### src/rtl/usb_buffer_controller.sv
// ----------------------------------------------------------------------------
// usb_buffer_controller: packet sequencer and access arbiter for the endpoint
// data buffer (USB RX/TX side versus host side).  Rev 1.0
// ----------------------------------------------------------------------------
`default_nettype none

module usb_buffer_controller #(
  parameter int MAX_BYTES  = 64,
  parameter int RX_TIMEOUT = 255
) (
  input  logic       clk,
  input  logic       n_rst,
  input  logic       i_rx_packet_start,
  input  logic       i_rx_byte_valid,
  input  logic       i_rx_packet_done,
  input  logic       i_rx_error,
  input  logic       i_tx_start_req,
  input  logic       i_tx_byte_req,
  input  logic       i_tx_done,
  input  logic       i_host_wr_req,
  input  logic       i_host_rd_req,
  input  logic [1:0] i_host_size,
  input  logic       i_host_clear,
  input  logic [6:0] i_buffer_occupancy,
  output logic       o_store_rx_packet_data,
  output logic       o_get_tx_packet_data,
  output logic       o_store_tx_data,
  output logic       o_get_rx_data,
  output logic       o_clear,
  output logic       o_buffer_reserved,
  output logic [1:0] o_data_size,
  output logic       o_host_ack,
  output logic       o_host_err,
  output logic       o_rx_data_ready,
  output logic       o_tx_busy,
  output logic       o_rx_nak,
  output logic       o_overflow_err,
  output logic       o_timeout_err
);

  localparam logic [2:0] c_st_idle      = 3'd0;
  localparam logic [2:0] c_st_rx_active = 3'd1;
  localparam logic [2:0] c_st_rx_hold   = 3'd2;
  localparam logic [2:0] c_st_tx_active = 3'd3;
  localparam logic [2:0] c_st_flush     = 3'd4;

  localparam logic [7:0] c_max_bytes  = 8'(MAX_BYTES);
  localparam logic [7:0] c_rx_timeout = 8'(RX_TIMEOUT);

  logic [2:0] r_state;
  logic [7:0] r_cnt;
  logic       r_ovf;
  logic       r_to;

  logic [2:0] w_next_state;
  logic [7:0] w_next_cnt;
  logic [7:0] w_cnt_inc;
  logic       w_set_ovf;
  logic       w_set_to;
  logic [2:0] w_size;
  logic       w_size_ok;
  logic       w_wr_fit;
  logic       w_rd_ok;
  logic       w_full;
  logic       w_occ_nz;

  always_comb begin
    case (i_host_size)
      2'b00:   w_size = 3'd1;
      2'b01:   w_size = 3'd2;
      2'b10:   w_size = 3'd4;
      default: w_size = 3'd0;
    endcase
  end

  assign w_size_ok = (i_host_size != 2'b11);
  assign w_wr_fit  = (({1'b0, i_buffer_occupancy} + {5'd0, w_size}) <= c_max_bytes);
  assign w_rd_ok   = (i_buffer_occupancy >= {4'd0, w_size});
  assign w_full    = ({1'b0, i_buffer_occupancy} >= c_max_bytes);
  assign w_occ_nz  = (i_buffer_occupancy != 7'd0);
  assign w_cnt_inc = (r_cnt == 8'hFF) ? r_cnt : r_cnt + 8'd1;

  // Strobes are pure decodes of state and inputs, forced low while in reset.
  always_comb begin
    w_next_state           = r_state;
    w_next_cnt             = r_cnt;
    w_set_ovf              = 1'b0;
    w_set_to               = 1'b0;
    o_store_rx_packet_data = 1'b0;
    o_get_tx_packet_data   = 1'b0;
    o_store_tx_data        = 1'b0;
    o_get_rx_data          = 1'b0;
    o_clear                = 1'b0;
    o_host_ack             = 1'b0;
    o_host_err             = 1'b0;
    o_rx_nak               = 1'b0;
    if (!n_rst) begin
      w_next_state = c_st_idle;
    end else if (i_host_clear) begin
      w_next_state = c_st_flush;
    end else begin
      case (r_state)
        c_st_idle: begin
          if (i_rx_packet_start) begin
            w_next_state = c_st_rx_active;
            w_next_cnt   = 8'd0;
          end else if (i_tx_start_req) begin
            if (w_occ_nz) w_next_state = c_st_tx_active;
            else          o_host_err   = 1'b1;
          end else if (i_host_wr_req) begin
            if (w_size_ok && w_wr_fit) begin
              o_store_tx_data = 1'b1;
              o_host_ack      = 1'b1;
            end else begin
              o_host_err = 1'b1;
            end
          end else if (i_host_rd_req) begin
            if (w_size_ok && w_rd_ok) begin
              o_get_rx_data = 1'b1;
              o_host_ack    = 1'b1;
            end else begin
              o_host_err = 1'b1;
            end
          end
        end
        c_st_rx_active: begin
          if (i_rx_error) begin
            w_next_state = c_st_flush;
          end else if (i_rx_byte_valid) begin
            if (!w_full) begin
              o_store_rx_packet_data = 1'b1;
              w_next_cnt             = 8'd0;
              // The stored byte guarantees a non-empty buffer on done.
              if (i_rx_packet_done) w_next_state = c_st_rx_hold;
            end else begin
              w_set_ovf    = 1'b1;
              w_next_state = c_st_flush;
            end
          end else if (i_rx_packet_done) begin
            w_next_state = w_occ_nz ? c_st_rx_hold : c_st_idle;
          end else begin
            w_next_cnt = w_cnt_inc;
            if (w_cnt_inc >= c_rx_timeout) begin
              w_set_to     = 1'b1;
              w_next_state = c_st_flush;
            end
          end
        end
        c_st_rx_hold: begin
          o_rx_nak = i_rx_packet_start;
          if (i_host_wr_req) begin
            o_host_err = 1'b1;
          end else if (i_host_rd_req) begin
            if (w_size_ok && w_rd_ok) begin
              o_get_rx_data = 1'b1;
              o_host_ack    = 1'b1;
              if (i_buffer_occupancy == {4'd0, w_size}) w_next_state = c_st_idle;
            end else begin
              o_host_err = 1'b1;
            end
          end
        end
        c_st_tx_active: begin
          o_rx_nak             = i_rx_packet_start;
          o_get_tx_packet_data = i_tx_byte_req && w_occ_nz;
          if (i_tx_done) w_next_state = c_st_idle;
        end
        c_st_flush: begin
          o_clear      = 1'b1;
          w_next_state = c_st_idle;
        end
        default: w_next_state = c_st_idle;
      endcase
    end
  end

  assign o_data_size       = (o_store_tx_data || o_get_rx_data) ? i_host_size : 2'b00;
  assign o_buffer_reserved = (r_state == c_st_rx_active) || (r_state == c_st_tx_active);
  assign o_rx_data_ready   = (r_state == c_st_rx_hold);
  assign o_tx_busy         = (r_state == c_st_tx_active);
  assign o_overflow_err    = r_ovf;
  assign o_timeout_err     = r_to;

  always_ff @(posedge clk or negedge n_rst) begin
    if (!n_rst) begin
      r_state <= c_st_idle;
      r_cnt   <= 8'd0;
      r_ovf   <= 1'b0;
      r_to    <= 1'b0;
    end else begin
      r_state <= w_next_state;
      r_cnt   <= w_next_cnt;
      if (i_host_clear) begin
        r_ovf <= 1'b0;
        r_to  <= 1'b0;
      end else begin
        if (w_set_ovf) r_ovf <= 1'b1;
        if (w_set_to)  r_to  <= 1'b1;
      end
    end
  end

endmodule

`default_nettype wire

### config.mk
export PLATFORM = ihp-sg13g2
export DESIGN_NAME = usb_buffer_controller
export DESIGN_NICKNAME = d
export VERILOG_FILES = /design/src/rtl/usb_buffer_controller.sv
export SDC_FILE = /design/constraint.sdc
export NUM_CORES = 1
export LEC_CHECK = 0
export ABC_CLOCK_PERIOD_IN_PS = 2300
export BUFFER_PORTS_ARGS = -buffer_cell sg13g2_buf_2
export CAP_MARGIN = 10
export CORE_AREA = 24 24 87 90
export DETAILED_ROUTE_END_ITERATION = 12
export DIE_AREA = 0 0 111 114
export MAX_ROUTING_LAYER = Metal4
export PLACE_DENSITY = 0.78
export SYNTH_ARGS = -nofsm -noshare
export SYNTH_HDL_FRONTEND = slang
export SYNTH_SLANG_ARGS = --single-unit
### constraint.sdc
create_clock -name clk -period 2.3 [get_ports clk]
set_input_delay 0.23 -clock clk [delete_from_list [all_inputs] [get_ports clk]]
set_output_delay 0.23 -clock clk [all_outputs]
set_load 0.02 [all_outputs]
### ihp-sg13g2_excerpts/config.mk
# From ihp-sg13g2/config.mk (excerpt)
# A value set with ?= is a default, which the design's own settings replace.
export DONT_USE_CELLS += \
sg13g2_lgcp_1 \
sg13g2_sighold \
sg13g2_slgcp_1 \
sg13g2_dfrbp_2
export CORE_MARGIN ?= 17.5
export PLACE_DENSITY ?= 0.65
export MIN_ROUTING_LAYER    ?= Metal2
export MAX_ROUTING_LAYER    ?= Metal5
### ihp-sg13g2_excerpts/tech.lef
# From ihp-sg13g2/lef/sg13g2_tech.lef (excerpt)
LAYER Metal2
  TYPE ROUTING ;
  DIRECTION VERTICAL ;
  PITCH 0.48 ;
  WIDTH 0.20 ;
END Metal2
LAYER Metal3
  TYPE ROUTING ;
  DIRECTION HORIZONTAL ;
  PITCH 0.42 ;
  WIDTH 0.20 ;
END Metal3
LAYER Metal4
  TYPE ROUTING ;
  DIRECTION VERTICAL ;
  PITCH 0.48 ;
  WIDTH 0.20 ;
END Metal4
LAYER Metal5
  TYPE ROUTING ;
  DIRECTION HORIZONTAL ;
  PITCH 0.42 ;
  WIDTH 0.20 ;
END Metal5
# From ihp-sg13g2/lef/sg13g2_stdcell.lef (excerpt)
SITE CoreSite
  CLASS CORE ;
  SIZE 0.48 BY 3.78 ;
END CoreSite
### ihp-sg13g2_excerpts/setRC.tcl
# From ihp-sg13g2/setRC.tcl (excerpt)
# kohm/um and pF/um, for estimates until the routed wires are extracted.
set_layer_rc -layer Metal2 -resistance 2.53519E-03 -capacitance 1.69121E-04
set_layer_rc -layer Metal3 -resistance 1.54329E-03 -capacitance 1.82832E-04
set_layer_rc -layer Metal4 -resistance 6.31424E-04 -capacitance 1.66454E-04
set_layer_rc -layer Metal5 -resistance 6.84051E-04 -capacitance 8.57431E-05
set_wire_rc -signal -resistance 2.07259E-03 -capacitance 1.73072E-04
set_wire_rc -clock -resistance 2.48603E-03 -capacitance 1.44812E-04
### ihp-sg13g2_excerpts/cells.lib
/* An excerpt, not the whole library; the values are those that the flow read. Cells: for some kinds
   of gate, the type with the most total area after synthesis (run 1). It also covers part of the
   worst setup path after synthesis (run 1). Delay tables are given for some arcs of that path. The
   other tables are samples, cut to their first index points. Other cells, attributes and tables are
   omitted. */
/* ihp-sg13g2/lib/sg13g2_stdcell_typ_1p20V_25C.lib */
library (sg13g2_stdcell_typ_1p20V_25C) {
  delay_model : table_lookup;
  capacitive_load_unit (1,pf);
  leakage_power_unit : "1pW";
  time_unit : "1ns";
  voltage_unit : "1V";
  input_threshold_pct_fall : 50;
  input_threshold_pct_rise : 50;
  nom_temperature : 25;
  nom_voltage : 1.2;
  output_threshold_pct_fall : 50;
  output_threshold_pct_rise : 50;
  slew_lower_threshold_pct_fall : 20;
  slew_lower_threshold_pct_rise : 20;
  slew_upper_threshold_pct_fall : 80;
  slew_upper_threshold_pct_rise : 80;
  operating_conditions (sg13g2_stdcell_typ_1p20V_25C) {
    process : 1;
    temperature : 25;
    voltage : 1.2;
  }
  power_lut_template (POWER_7x7ds1) {
    variable_1 : input_transition_time;
    variable_2 : total_output_net_capacitance;
  }
  lu_table_template (TIMING_DELAY_7x7ds1) {
    variable_1 : input_net_transition;
    variable_2 : total_output_net_capacitance;
  }
  power_lut_template (passive_POWER_7x1ds1) {
    variable_1 : input_transition_time;
  }
  cell (sg13g2_a21oi_1) {
    area : 9.072;
    cell_leakage_power : 114.477;
    pin (Y) {
      direction : "output";
      function : "!((A1*A2)+B1)";
      max_capacitance : 0.3;
    }
    pin (A1) {
      direction : "input";
      capacitance : 0.00301392;
    }
    pin (A2) {
      direction : "input";
      capacitance : 0.00304949;
    }
    pin (B1) {
      direction : "input";
      capacitance : 0.00287829;
    }
  }
  cell (sg13g2_and2_1) {
    area : 9.072;
    pin (X) {
      direction : "output";
      function : "(A*B)";
      max_capacitance : 0.3;
      timing () {
        related_pin : "B";
        timing_sense : positive_unate;
        timing_type : combinational;
        cell_rise (TIMING_DELAY_7x7ds1) {
          index_1 ("0.0186, 0.0966, 0.174, 0.3294, 0.6408, 1.263, 2.5074");
          index_2 ("0.001, 0.0234, 0.039, 0.0648, 0.108, 0.18, 0.3");
          values ( \
            "0.0708644, 0.139707, 0.183297, 0.254913, 0.374553, 0.573992, 0.906072", \
            "0.101782, 0.171414, 0.21506, 0.286705, 0.406499, 0.60576, 0.938076", \
            "0.12286, 0.19369, 0.237393, 0.309169, 0.428788, 0.628273, 0.960245", \
            "0.153264, 0.226618, 0.270243, 0.341977, 0.461873, 0.661303, 0.993491", \
            "0.194895, 0.275986, 0.319144, 0.390797, 0.510158, 0.709518, 1.04161", \
            "0.249501, 0.343695, 0.388548, 0.460117, 0.57928, 0.778562, 1.11102", \
            "0.321032, 0.436225, 0.485923, 0.559083, 0.679413, 0.879465, 1.2122" \
          );
        }
      }
    }
    pin (A) {
      direction : "input";
      capacitance : 0.00254256;
    }
    pin (B) {
      direction : "input";
      capacitance : 0.00253612;
    }
  }
  cell (sg13g2_dfrbpq_1) {
    area : 48.9888;
    cell_leakage_power : 510.516;
    pin (Q) {
      direction : "output";
      function : "IQ";
      max_capacitance : 0.3;
    }
    pin (CLK) {
      direction : "input";
      capacitance : 0.00276968;
      internal_power () {
        rise_power (passive_POWER_7x1ds1) {
          index_1 ("0.0186, 0.0966");
          values ( \
            "0.0110468, 0.0106605" \
          );
        }
      }
    }
    pin (D) {
      direction : "input";
      capacitance : 0.00141962;
    }
    pin (RESET_B) {
      direction : "input";
      capacitance : 0.00508666;
    }
    ff (IQ,IQN) {
      clear : "RESET_B'";
      clocked_on : "CLK";
      next_state : "D";
    }
  }
  cell (sg13g2_nand2b_1) {
    area : 9.072;
    pin (Y) {
      direction : "output";
      function : "!(!A_N*B)";
      max_capacitance : 0.3;
      timing () {
        related_pin : "B";
        timing_sense : negative_unate;
        timing_type : combinational;
        cell_fall (TIMING_DELAY_7x7ds1) {
          index_1 ("0.0186, 0.0966, 0.174, 0.3294, 0.6408, 1.263, 2.5074");
          index_2 ("0.001, 0.0234, 0.039, 0.0648, 0.108, 0.18, 0.3");
          values ( \
            "0.0378554, 0.132506, 0.196462, 0.302053, 0.478916, 0.773413, 1.26427", \
            "0.0611691, 0.167966, 0.232847, 0.338875, 0.515902, 0.81089, 1.30158", \
            "0.0754259, 0.198831, 0.266945, 0.37446, 0.551809, 0.846785, 1.33795", \
            "0.0940075, 0.24977, 0.326231, 0.441276, 0.622631, 0.918241, 1.40941", \
            "0.118875, 0.329258, 0.423382, 0.556032, 0.754215, 1.0608, 1.55492", \
            "0.15409, 0.447406, 0.570418, 0.737968, 0.97323, 1.31611, 1.83709", \
            "0.205912, 0.609021, 0.783527, 1.00924, 1.31097, 1.72908, 2.32408" \
          );
        }
      }
    }
    pin (A_N) {
      direction : "input";
      capacitance : 0.00224218;
    }
    pin (B) {
      direction : "input";
      capacitance : 0.00302537;
    }
  }
  cell (sg13g2_nor2_1) {
    area : 7.2576;
    cell_leakage_power : 82.9235;
    pin (Y) {
      direction : "output";
      function : "!(A+B)";
      max_capacitance : 0.3;
      internal_power () {
        related_pin : "B";
        rise_power (POWER_7x7ds1) {
          index_1 ("0.0186, 0.0966, 0.174");
          index_2 ("0.001, 0.0234, 0.039");
          values ( \
            "0.00214703, 0.00254861, 0.00255102", \
            "0.00206685, 0.00230515, 0.00233929", \
            "0.00221496, 0.00228389, 0.00230219" \
          );
        }
      }
    }
    pin (A) {
      direction : "input";
      capacitance : 0.00304068;
    }
    pin (B) {
      direction : "input";
      capacitance : 0.00291906;
    }
  }
  cell (sg13g2_o21ai_1) {
    area : 9.072;
    cell_leakage_power : 126.64;
    pin (Y) {
      direction : "output";
      function : "!((A1+A2)*B1)";
      max_capacitance : 0.3;
    }
    pin (A1) {
      direction : "input";
      capacitance : 0.00337155;
    }
    pin (A2) {
      direction : "input";
      capacitance : 0.0033406;
    }
    pin (B1) {
      direction : "input";
      capacitance : 0.00320963;
    }
  }
}
---- Word level (Yosys, flattened, before mapping) ----
Cells that the tools add are included.
word-level totals
  input port bits ......................... 21
  word-level logic and storage cells ...... 138
  output and inout port bits .............. 15
  flip-flop bits (word level) ............. 13
operators by class
  magnitude comparators ................... 4
  reduce and logical (&&, ||, !) cells .... 14
  bitwise logic cells ..................... 1
  muxes and demuxes ....................... 91
  $add $sub $neg .......................... 2
  equality and inequality tests ........... 22
operators by type and width
  kind                                                             count
  two-way mux 1 bit                                                61
  two-way mux 3 bit                                                16
  two-way mux 8 bit                                                6
  one-hot mux 8 bit (2 select lines)                               1
  != test 7 bit (second input constant)                            2
  != test 4 bit (second input constant)                            3
  one-hot mux 3 bit (4 select lines)                               1
  != test 5 bit (second input constant)                            2
  one-hot mux 3 bit (3 select lines)                               1
  AND reduction 9 bit                                              1
  adder 7 x 3 -> 8 bit                                             1
  adder 8 x 1 -> 8 bit (second input constant)                     1
  equality test 8 bit (second input constant)                      1
  greater-or-equal comparator 8 bit (second input constant)        1
  less-or-equal comparator 8 x 7 -> 1 bit (second input constant)  1
  != test 4 x 3 -> 1 bit (second input constant)                   2
  equality test 7 x 3 -> 1 bit                                     1
  greater-or-equal comparator 7 x 3 -> 1 bit                       1
  greater-or-equal comparator 7 bit (second input constant)        1
  AND reduction 7 bit                                              1
  nonzero test 7 bit                                               1
  equality test 3 x 2 -> 1 bit (second input constant)             2
  != test 2 bit (second input constant)                            3
  != test 3 bit (second input constant)                            2
  other kinds (13)                                                 21

---- Logic depth before layout (Yosys ltp) ----
Gate-level depths: netlist (run 1).
  word-level depth ........................ 14
  depth in mapped cells ................... 7
  depth with buffers taken out ............ 6

---- Worst setup path before layout (run 1) ----
Ideal clock, no wire load.
  kind .................................... in2out
  start point ............................. input port i_host_clear
  end point ............................... output port o_data_size[0]
  arrival time ............................ 1.062 ns
  stages on the path ...................... 6
  buffers on the path ..................... 0
  path slack .............................. 1.008 ns
  cells stage by stage .................... nand2b_1 nor4_1 nand2b_1 o21ai_1 and2_1 and2_1
on the way
  word-level cells in the longest chain between the ends .. 4
  elaborated cells between the ends (all ways) .. 6
ends and longest elaborated chain
  item                 RTL line  source
  start: declaration   23        input logic i_host_clear,
  two-way mux 1 bit    99        end else if (i_host_clear) begin
  two-way mux 1 bit    97        if (!n_rst) begin
  logical OR 1 bit *   177       assign o_data_size = (o_store_tx_data || o_get_rx_data) ? i_host_size : 2'b00;
  two-way mux 2 bit *  177
  end: declaration     31        output logic [1:0] o_data_size,
Every way passes the cells marked *; elsewhere a longest branch is shown, timed or not.

---- Worst setup path after layout (run 1) ----
  start point ............................. input port n_rst
  end point ............................... output port o_data_size[1]
on the way
  word-level cells in the longest chain between the ends .. 3
  elaborated cells between the ends (all ways) .. 4
ends and longest elaborated chain
  item                 RTL line  source
  start: declaration   12        input logic n_rst,
  two-way mux 1 bit    97
  logical OR 1 bit *   177
  two-way mux 2 bit *  177
Marks and branches as above.

---- Cells and area after synthesis (run 1), for the excerpt's cell types ----
cells by type
  cell              count  total area (sq um)
  dfrbpq_1          13     636.9
  nor2_1            26     188.7
  o21ai_1           20     181.4
  a21oi_1           15     136.1
  and2_1            8      72.6
  nand2b_1          6      54.4
  other types (20)  77     725.7
  all cells         165    1,995.8

---- Slew, load and delay along the worst setup path after synthesis (run 1) ----
Ideal clock, no wire load.
launch
  kind .................................... in2out
  input arrival ........................... 0.2300 ns
arc by arc
  cell      timing arc  edge in and out  input transition (ns)  load capacitance (pF)  cell delay (ns)
  nand2b_1  A_N to Y    fall to fall     0.0000                 0.0162                 0.1199
  nor4_1    C to Y      fall to rise     0.1044                 0.0063                 0.1866
  nand2b_1  B to Y      rise to fall     0.1713                 0.0121                 0.1357
  o21ai_1   B1 to Y     fall to rise     0.0976                 0.0026                 0.0571
  and2_1    B to X      rise to rise     0.0748                 0.0252                 0.1675
  and2_1    B to X      rise to rise     0.1125                 0.0200                 0.1654
at the end point
  arrival time ............................ 1.0622 ns
  required time ........................... 2.0700 ns
  path slack .............................. 1.0078 ns

==> flow_metrics.env, run 1 <==
export IMPL_status="finished, final reports clean"
export IMPL_rsz0062_at_grt="no"
export IMPL_cts_root_buf="buf_2"
export IMPL_drv_fanout=0
export IMPL_drive_gt1_share_pct=21.08
export IMPL_slew_headroom_pct=89.38
export IMPL_wl_per_cell_um=23.00
export IMPL_path_class="in -> out"
export IMPL_finalNetCount=226
export IMPL_place_area_mm2=0.002302
export IMPL_required_ns=2.07
export IMPL_timing_rr_end="r_state[1]"
export IMPL_final_max_slew_viol_count=0
export IMPL_reg2reg_slack_ns=1.01
export IMPL_instances_no_fill=204
export IMPL_end_kind="output pin"
export IMPL_cts_sinks=13
export IMPL_synth_nets=186
export IMPL_hold_class="in -> reg"
export IMPL_die_x_um=111
export IMPL_skew_ns=0.005627
export IMPL_cts_setup_buffers=0
export IMPL_fp_dieArea_mm2=0.01265
export IMPL_hold_viol=0
export IMPL_hpwl_mm=3.969
export IMPL_gp_congestion=0.6744
export IMPL_cts_buffers=3
export IMPL_crit_fanout=6
export IMPL_cts_resized=0
export IMPL_synthFlopType="dfrbpq_1"
export IMPL_start_util_pct=52.48
export IMPL_worst_pin_slew_ns=0.2662
export IMPL_grt_overflow=0
export IMPL_dp_cells=200
export IMPL_top_usage_layer="Metal2"
export IMPL_period_share_pct=70.88
export IMPL_dp_slack_ns=0.6635
export IMPL_pwr_share_clk_pct=15.8
export IMPL_synth_comb_area_leader="simple AND/OR/NAND/NOR gates"
export IMPL_p_seq_share_pct=68.7
export IMPL_cts_max_level=1
export IMPL_antenna_found_initial=0
export IMPL_track_usage_pct=7.295
export IMPL_tns_ns=0
export IMPL_ys_seq_area_share_pct=31.91
export IMPL_p_sw_mw=0.09300
export IMPL_synthSimpleGateAreaFrac_pct=41.18
export IMPL_ant_nets=0
export IMPL_setup_worst_path_start_class="primary input"
export IMPL_grt_use_metal3_pct=7.758
export IMPL_coreArea_mm2=0.003803
export IMPL_yosysWarnings=1
export IMPL_synth_cell_type_count=26
export IMPL_p_sw_share_pct=19.99
export IMPL_synthXorXnorAreaFrac_pct=0.7273
export IMPL_synthToLayoutAreaGrowth_pct=17.00
export IMPL_power_internal_mw=0.3722
export IMPL_syn_inst=165
export IMPL_drtIter0Drc=86
export IMPL_muxShareOfSynthArea_pct=1.818
export IMPL_ir_drop_mv=1.425
export IMPL_die_h_um=114
export IMPL_clk_insertion_delay_late_ns=0.18
export IMPL_n_antenna_cell=0
export IMPL_synth_compound_area_share_pct=17.72
export IMPL_powerDensity_mw_per_mm2=199.3
export IMPL_grt_pass1_vias=1242
export IMPL_tritoncts="done"
export IMPL_grt_util_metal4_pct=0.03857
export IMPL_worstRegToRegCells=6
export IMPL_grt_max_degree=9
export IMPL_ys_ff_latch=13
export IMPL_synth_area_mm2=0.001996
export IMPL_avgSynthCellArea_um2=12.10
export IMPL_rr_startpoint="r_state[2]"
export IMPL_yosys_area_top_type_share_pct=31.91
export IMPL_setup_slack_ns=0.6697
export IMPL_metal2_usage_pct=13.92
export IMPL_holdCritStartpoint="i_host_clear"
export IMPL_metal3_length_mm=1.891
export IMPL_yosysTopAreaCell="dfrbpq_1"
export IMPL_postCtsHoldBufs=0
export IMPL_drtPass1Iterations=4
export IMPL_port_buffers=35
export IMPL_synthTopCellsByArea="dfrbpq_1, nor2_1, o21ai_1"
export IMPL_clk_pin_slew_ns=0.07
export IMPL_clk_path_buf_depth=2
export IMPL_boundaryPins=36
export IMPL_remaining_drc_errors=0
export IMPL_vias=1260
export IMPL_viasPerCell=6.176
export IMPL_taps=0
export IMPL_setup_viol=0
export IMPL_p_leak_nw=100.5
export IMPL_grt_pass1_wl_mm=7.459
export IMPL_rows=16
export IMPL_hold_path_endpoint="o_timeout_err"
export IMPL_stdcell_area_mm2=0.002335
export IMPL_min_period_ns=1.630
export IMPL_cp_arrival_ns=1.40
export IMPL_wl_metal2_mm=2.668
export IMPL_clock_fmax_mhz=613.4
export IMPL_wl_metal4_um=133
export IMPL_hold_path_depth=2
export IMPL_pwr_share_comb_pct=15.5
export IMPL_cap_violations=0
export IMPL_routed_wl_mm=4.692
-- flip-flops by register name (all words and copies together), names as in the netlist --
signal	flops
o_overflow_err	1
o_timeout_err	1
r_cnt	8
r_state	3
-- worst max-delay path, stage by stage --
cell	delay (ns)
buf_2	0.07
buf_1	0.15
nand2b_1	0.17
nor4_1	0.23
nand2b_1	0.16
o21ai_1	0.06
and2_1	0.13
and2_1	0.10
buf_2	0.10
-- logic make-up (layout without fill, tap and decap cells) --
group / after synthesis / in the layout
muxes: 2 / 2
xor gates and xnor gates: 1 / 1
and+or+nand+nor: 90 / 90
buffers and inverters: 21 / 60
DFF: 13 / 13
AOI/OAI and AO/OA: 38 / 38
-- how the worst max path moves through the flow --
stage,endpoint,slack (ns),depth (start not counted),startpoint
6_report,o_data_size[1],0.67,9,n_rst
5_1_grt,o_data_size[0],0.56,9,n_rst
4_1_cts,o_data_size[1],0.67,9,n_rst
3_5_place_dp,o_data_size[1],0.66,9,n_rst
3_3_place_gp,o_data_size[0],0.71,9,n_rst
2_1_floorplan,o_data_size[0],1.01,6,i_host_clear
-- Yosys cell counts, types with 3 or more instances --
master and number:
nor2_1 26, o21ai_1 20, inv_1 17, a21oi_1 15, dfrbpq_1 13, nand2_1 11
and2_1 8, nor2b_1 8, nor3_1 8, nand2b_1 6, nand3_1 6, nand4_1 4
nor4_1 4, nor4_2 3
-- power by group through the flow --
stage	Clock, mW	Combinational (mW)	Sequential (mW)
finish	0.0736	0.0722	0.320
global route	0.0838	0.0793	0.319
CTS	0.0758	0.0720	0.319
detailed placement	0	0.0716	0.326
global placement	0	0.0691	0.325
floorplan	0	0.0402	0.324
-- cell usage in the layout, fill, tap and decap left out, types with 2 or more instances in the layout --
master | Yosys | final
a21oi_1 | 15 | 15
a22oi_1 | 2 | 2
and2_1 | 8 | 8
buf_1 | 1 | 4
buf_2 | 2 | 38
dfrbpq_1 | 13 | 13
inv_1 | 17 | 18
mux2_1 | 2 | 2
nand2_1 | 11 | 11
nand2b_1 | 6 | 6
nand3_1 | 6 | 6
nand3b_1 | 2 | 2
nand4_1 | 4 | 4
nor2_1 | 26 | 26
nor2b_1 | 8 | 8
nor3_1 | 8 | 8
nor4_1 | 4 | 4
nor4_2 | 3 | 3
o21ai_1 | 20 | 20
-- cell type report --
type,instances,area (um2)
flip-flops and latches,13,636.9
clock inverters,1,5.443
repair buffers,39,346.6
fillers,218,1468
multi-input cells,131,1227
inverters,17,92.53
clock buffers,3,27.22
-- metal layers --
metal / part of all wire, % / up-vias
Metal4: 2.8 / 0
Metal2: 57 / 570
Metal5: 0 / -
Metal1: - / 650
Metal3: 40 / 40
-- through the flow --
stage / power [mW] / utilization, % / hold slack [ns]
floorplan: 0.3643 / - / 0.2798
global placement: 0.3945 / 60.54 / 0.2846
detailed placement: 0.3975 / 60.54 / 0.2839
CTS: 0.4670 / 61.40 / 0.2007
global route: 0.4824 / 61.40 / 0.1980
finish: 0.4653 / 61.40 / 0.2058
(Power assumes the default switching activity.)
==> inputs of run 2 (changes only) <==
ABC_CLOCK_PERIOD_IN_PS = 1500   (was 2300)
clock period = 1.5 ns   (was 2.3 ns; I/O delays follow)
==> flow_metrics.env, run 2 (synthesis gave the netlist of run 1 again) <==
export IMPL_final_cell_mix="buf_2, nor2_1, o21ai_1"
export IMPL_cts_sinks=13
export IMPL_rsz0062_at_grt="no"
export IMPL_skew_ns=0.001457
export IMPL_clk_pin_slew_ns=0.08
export IMPL_p_leak_nw=99.39
export IMPL_taps=0
export IMPL_setup_worst_path_start_class="flip-flop"
export IMPL_drive_gt1_share_pct=21.57
export IMPL_grt_pass1_vias=1198
export IMPL_worst_pin_slew_ns=0.2861
export IMPL_drv_fanout=0
export IMPL_start_util_pct=52.48
export IMPL_min_period_ns=1.384
export IMPL_cts_buffers=3
export IMPL_cts_root_buf="buf_2"
export IMPL_grt_overflow=0
export IMPL_pwr_share_comb_pct=15.6
export IMPL_finalNetCount=226
export IMPL_path_buf_inv=1
export IMPL_p_sw_share_pct=20.27
export IMPL_postCtsHoldBufs=0
export IMPL_drtIter0Drc=114
export IMPL_routed_wl_mm=4.631
export IMPL_n_antenna_cell=0
export IMPL_remaining_drc_errors=0
export IMPL_cts_setup_buffers=0
export IMPL_setup_viol=0
export IMPL_p_sw_mw=0.1451
export IMPL_final_max_slew_viol_count=0
export IMPL_place_area_mm2=0.002302
export IMPL_power_internal_mw=0.5706
export IMPL_path_class="reg -> out"
export IMPL_layout_area_seq_um2=636.9
export IMPL_status="finished, final reports clean"
export IMPL_pwr_share_clk_pct=16.0
export IMPL_drtPass1Iterations=4
export IMPL_die_h_um=114
export IMPL_gp_congestion=0.6763
export IMPL_end_kind="output pin"
export IMPL_coreArea_mm2=0.003803
export IMPL_required_ns=1.35
export IMPL_largest_register_ffs=8
export IMPL_tns_ns=0
export IMPL_clk_path_buf_depth=2
export IMPL_synthToLayoutAreaGrowth_pct=17.55
export IMPL_stdcell_area_mm2=0.002346
export IMPL_cp_arrival_ns=1.23
export IMPL_grt_pass1_wl_mm=7.279
export IMPL_reg_top3="r_cnt x8, r_state x3"
export IMPL_largest_register="r_cnt"
export IMPL_ant_nets=0
export IMPL_slowest_delay_ns=0.24
export IMPL_grt_max_degree=9
export IMPL_fin_util_pct=61.69
export IMPL_layout_filler_cells=225
export IMPL_p_seq_share_pct=68.4
export IMPL_cts_max_level=1
export IMPL_reg2reg_slack_ns=0.22
export IMPL_slowest_stage="dfrbpq_1"
export IMPL_slew_headroom_pct=88.59
export IMPL_antenna_found_initial=0
export IMPL_fp_dieArea_mm2=0.01265
export IMPL_tritoncts="done"
export IMPL_hpwl_mm=3.948
export IMPL_track_usage_pct=7.191
export IMPL_die_x_um=111
export IMPL_ir_drop_mv=1.758
export IMPL_clock_fmax_mhz=722.6
export IMPL_port_buffers=35
export IMPL_clk_insertion_delay_late_ns=0.17
export IMPL_period_share_pct=92.25
export IMPL_rows=16
export IMPL_multi_input_area_mm2=0.001237
export IMPL_cp_top_family="simple AND/OR/NAND/NOR gates"
export IMPL_crit_fanout=5
export IMPL_hold_viol=0
export IMPL_vias=1262
export IMPL_cap_violations=0
export IMPL_powerDensity_mw_per_mm2=305.1
export IMPL_cts_resized=0
export IMPL_boundaryPins=36
export IMPL_final_common_cell="buf_2"
export IMPL_crit_chain="or2_2 -> nor4_2 -> nand2b_1 -> o21ai_1 -> and2_1 -> and2_1 -> buf_2"
export IMPL_cpMostUsedCell="and2_1"
export IMPL_viasPerCell=6.186
export IMPL_wl_per_cell_um=22.70
export IMPL_hold_class="in -> reg"
[run 2: cell count changes in the layout (fill, tap and decap cells not counted)]
cell    delta
nor4_1     -1
nor4_2     +1
[run 2: layout make-up]
class	instances	area share (%)
multi-input combinational	131	52.75
sequential	13	27.15
timing repair buffer	39	14.77
inverter	17	3.944
clock buffer	3	1.160
clock inverter	1	0.2320
[run 2: layer usage]
| layer | vias up | wire length [um] | GRT usage, % |
|---|---|---|---|
| Metal2 | 570 | 2524 | 14.19 |
| Metal3 | 40 | 1910 | 7.332 |
| Metal5 | - | 0 | - |
| Metal4 | 0 | 196 | 0 |
| Metal1 | 652 | - | - |
[run 2: power groups by stage]
stage          Clock (mW)  Combinational [mW]  Sequential, mW
6_report            0.115               0.112           0.489
5_1_grt             0.131               0.123           0.489
4_1_cts             0.118               0.111           0.489
3_5_place_dp            0               0.110           0.500
3_3_place_gp            0               0.106           0.499
2_1_floorplan           0              0.0616           0.497
[run 2: final timing paths]
check,from,end,cells past startpoint
max in group asynchronous,n_rst,r_cnt[5],3
min,i_host_clear,o_overflow_err,2
min in group asynchronous,n_rst,r_cnt[1],1
max,r_state[0],o_data_size[0],7
min reg2reg,o_overflow_err,o_overflow_err,2
max reg2reg,r_state[2],r_state[1],6
[run 2: stage by stage]
step / instances / setup WS, ns / hold slack (ns) / power, mW
finish: 204 / 0.1162 / 0.1228 / 0.7158
global route: 204 / 0.01546 / 0.1127 / 0.7432
CTS: 204 / 0.03100 / 0.1142 / 0.7175
detailed placement: 200 / 0.1630 / 0.2806 / 0.6098
global placement: 200 / 0.2144 / 0.2800 / 0.6049
floorplan: 165 / 0.3404 / 0.2059 / 0.5586
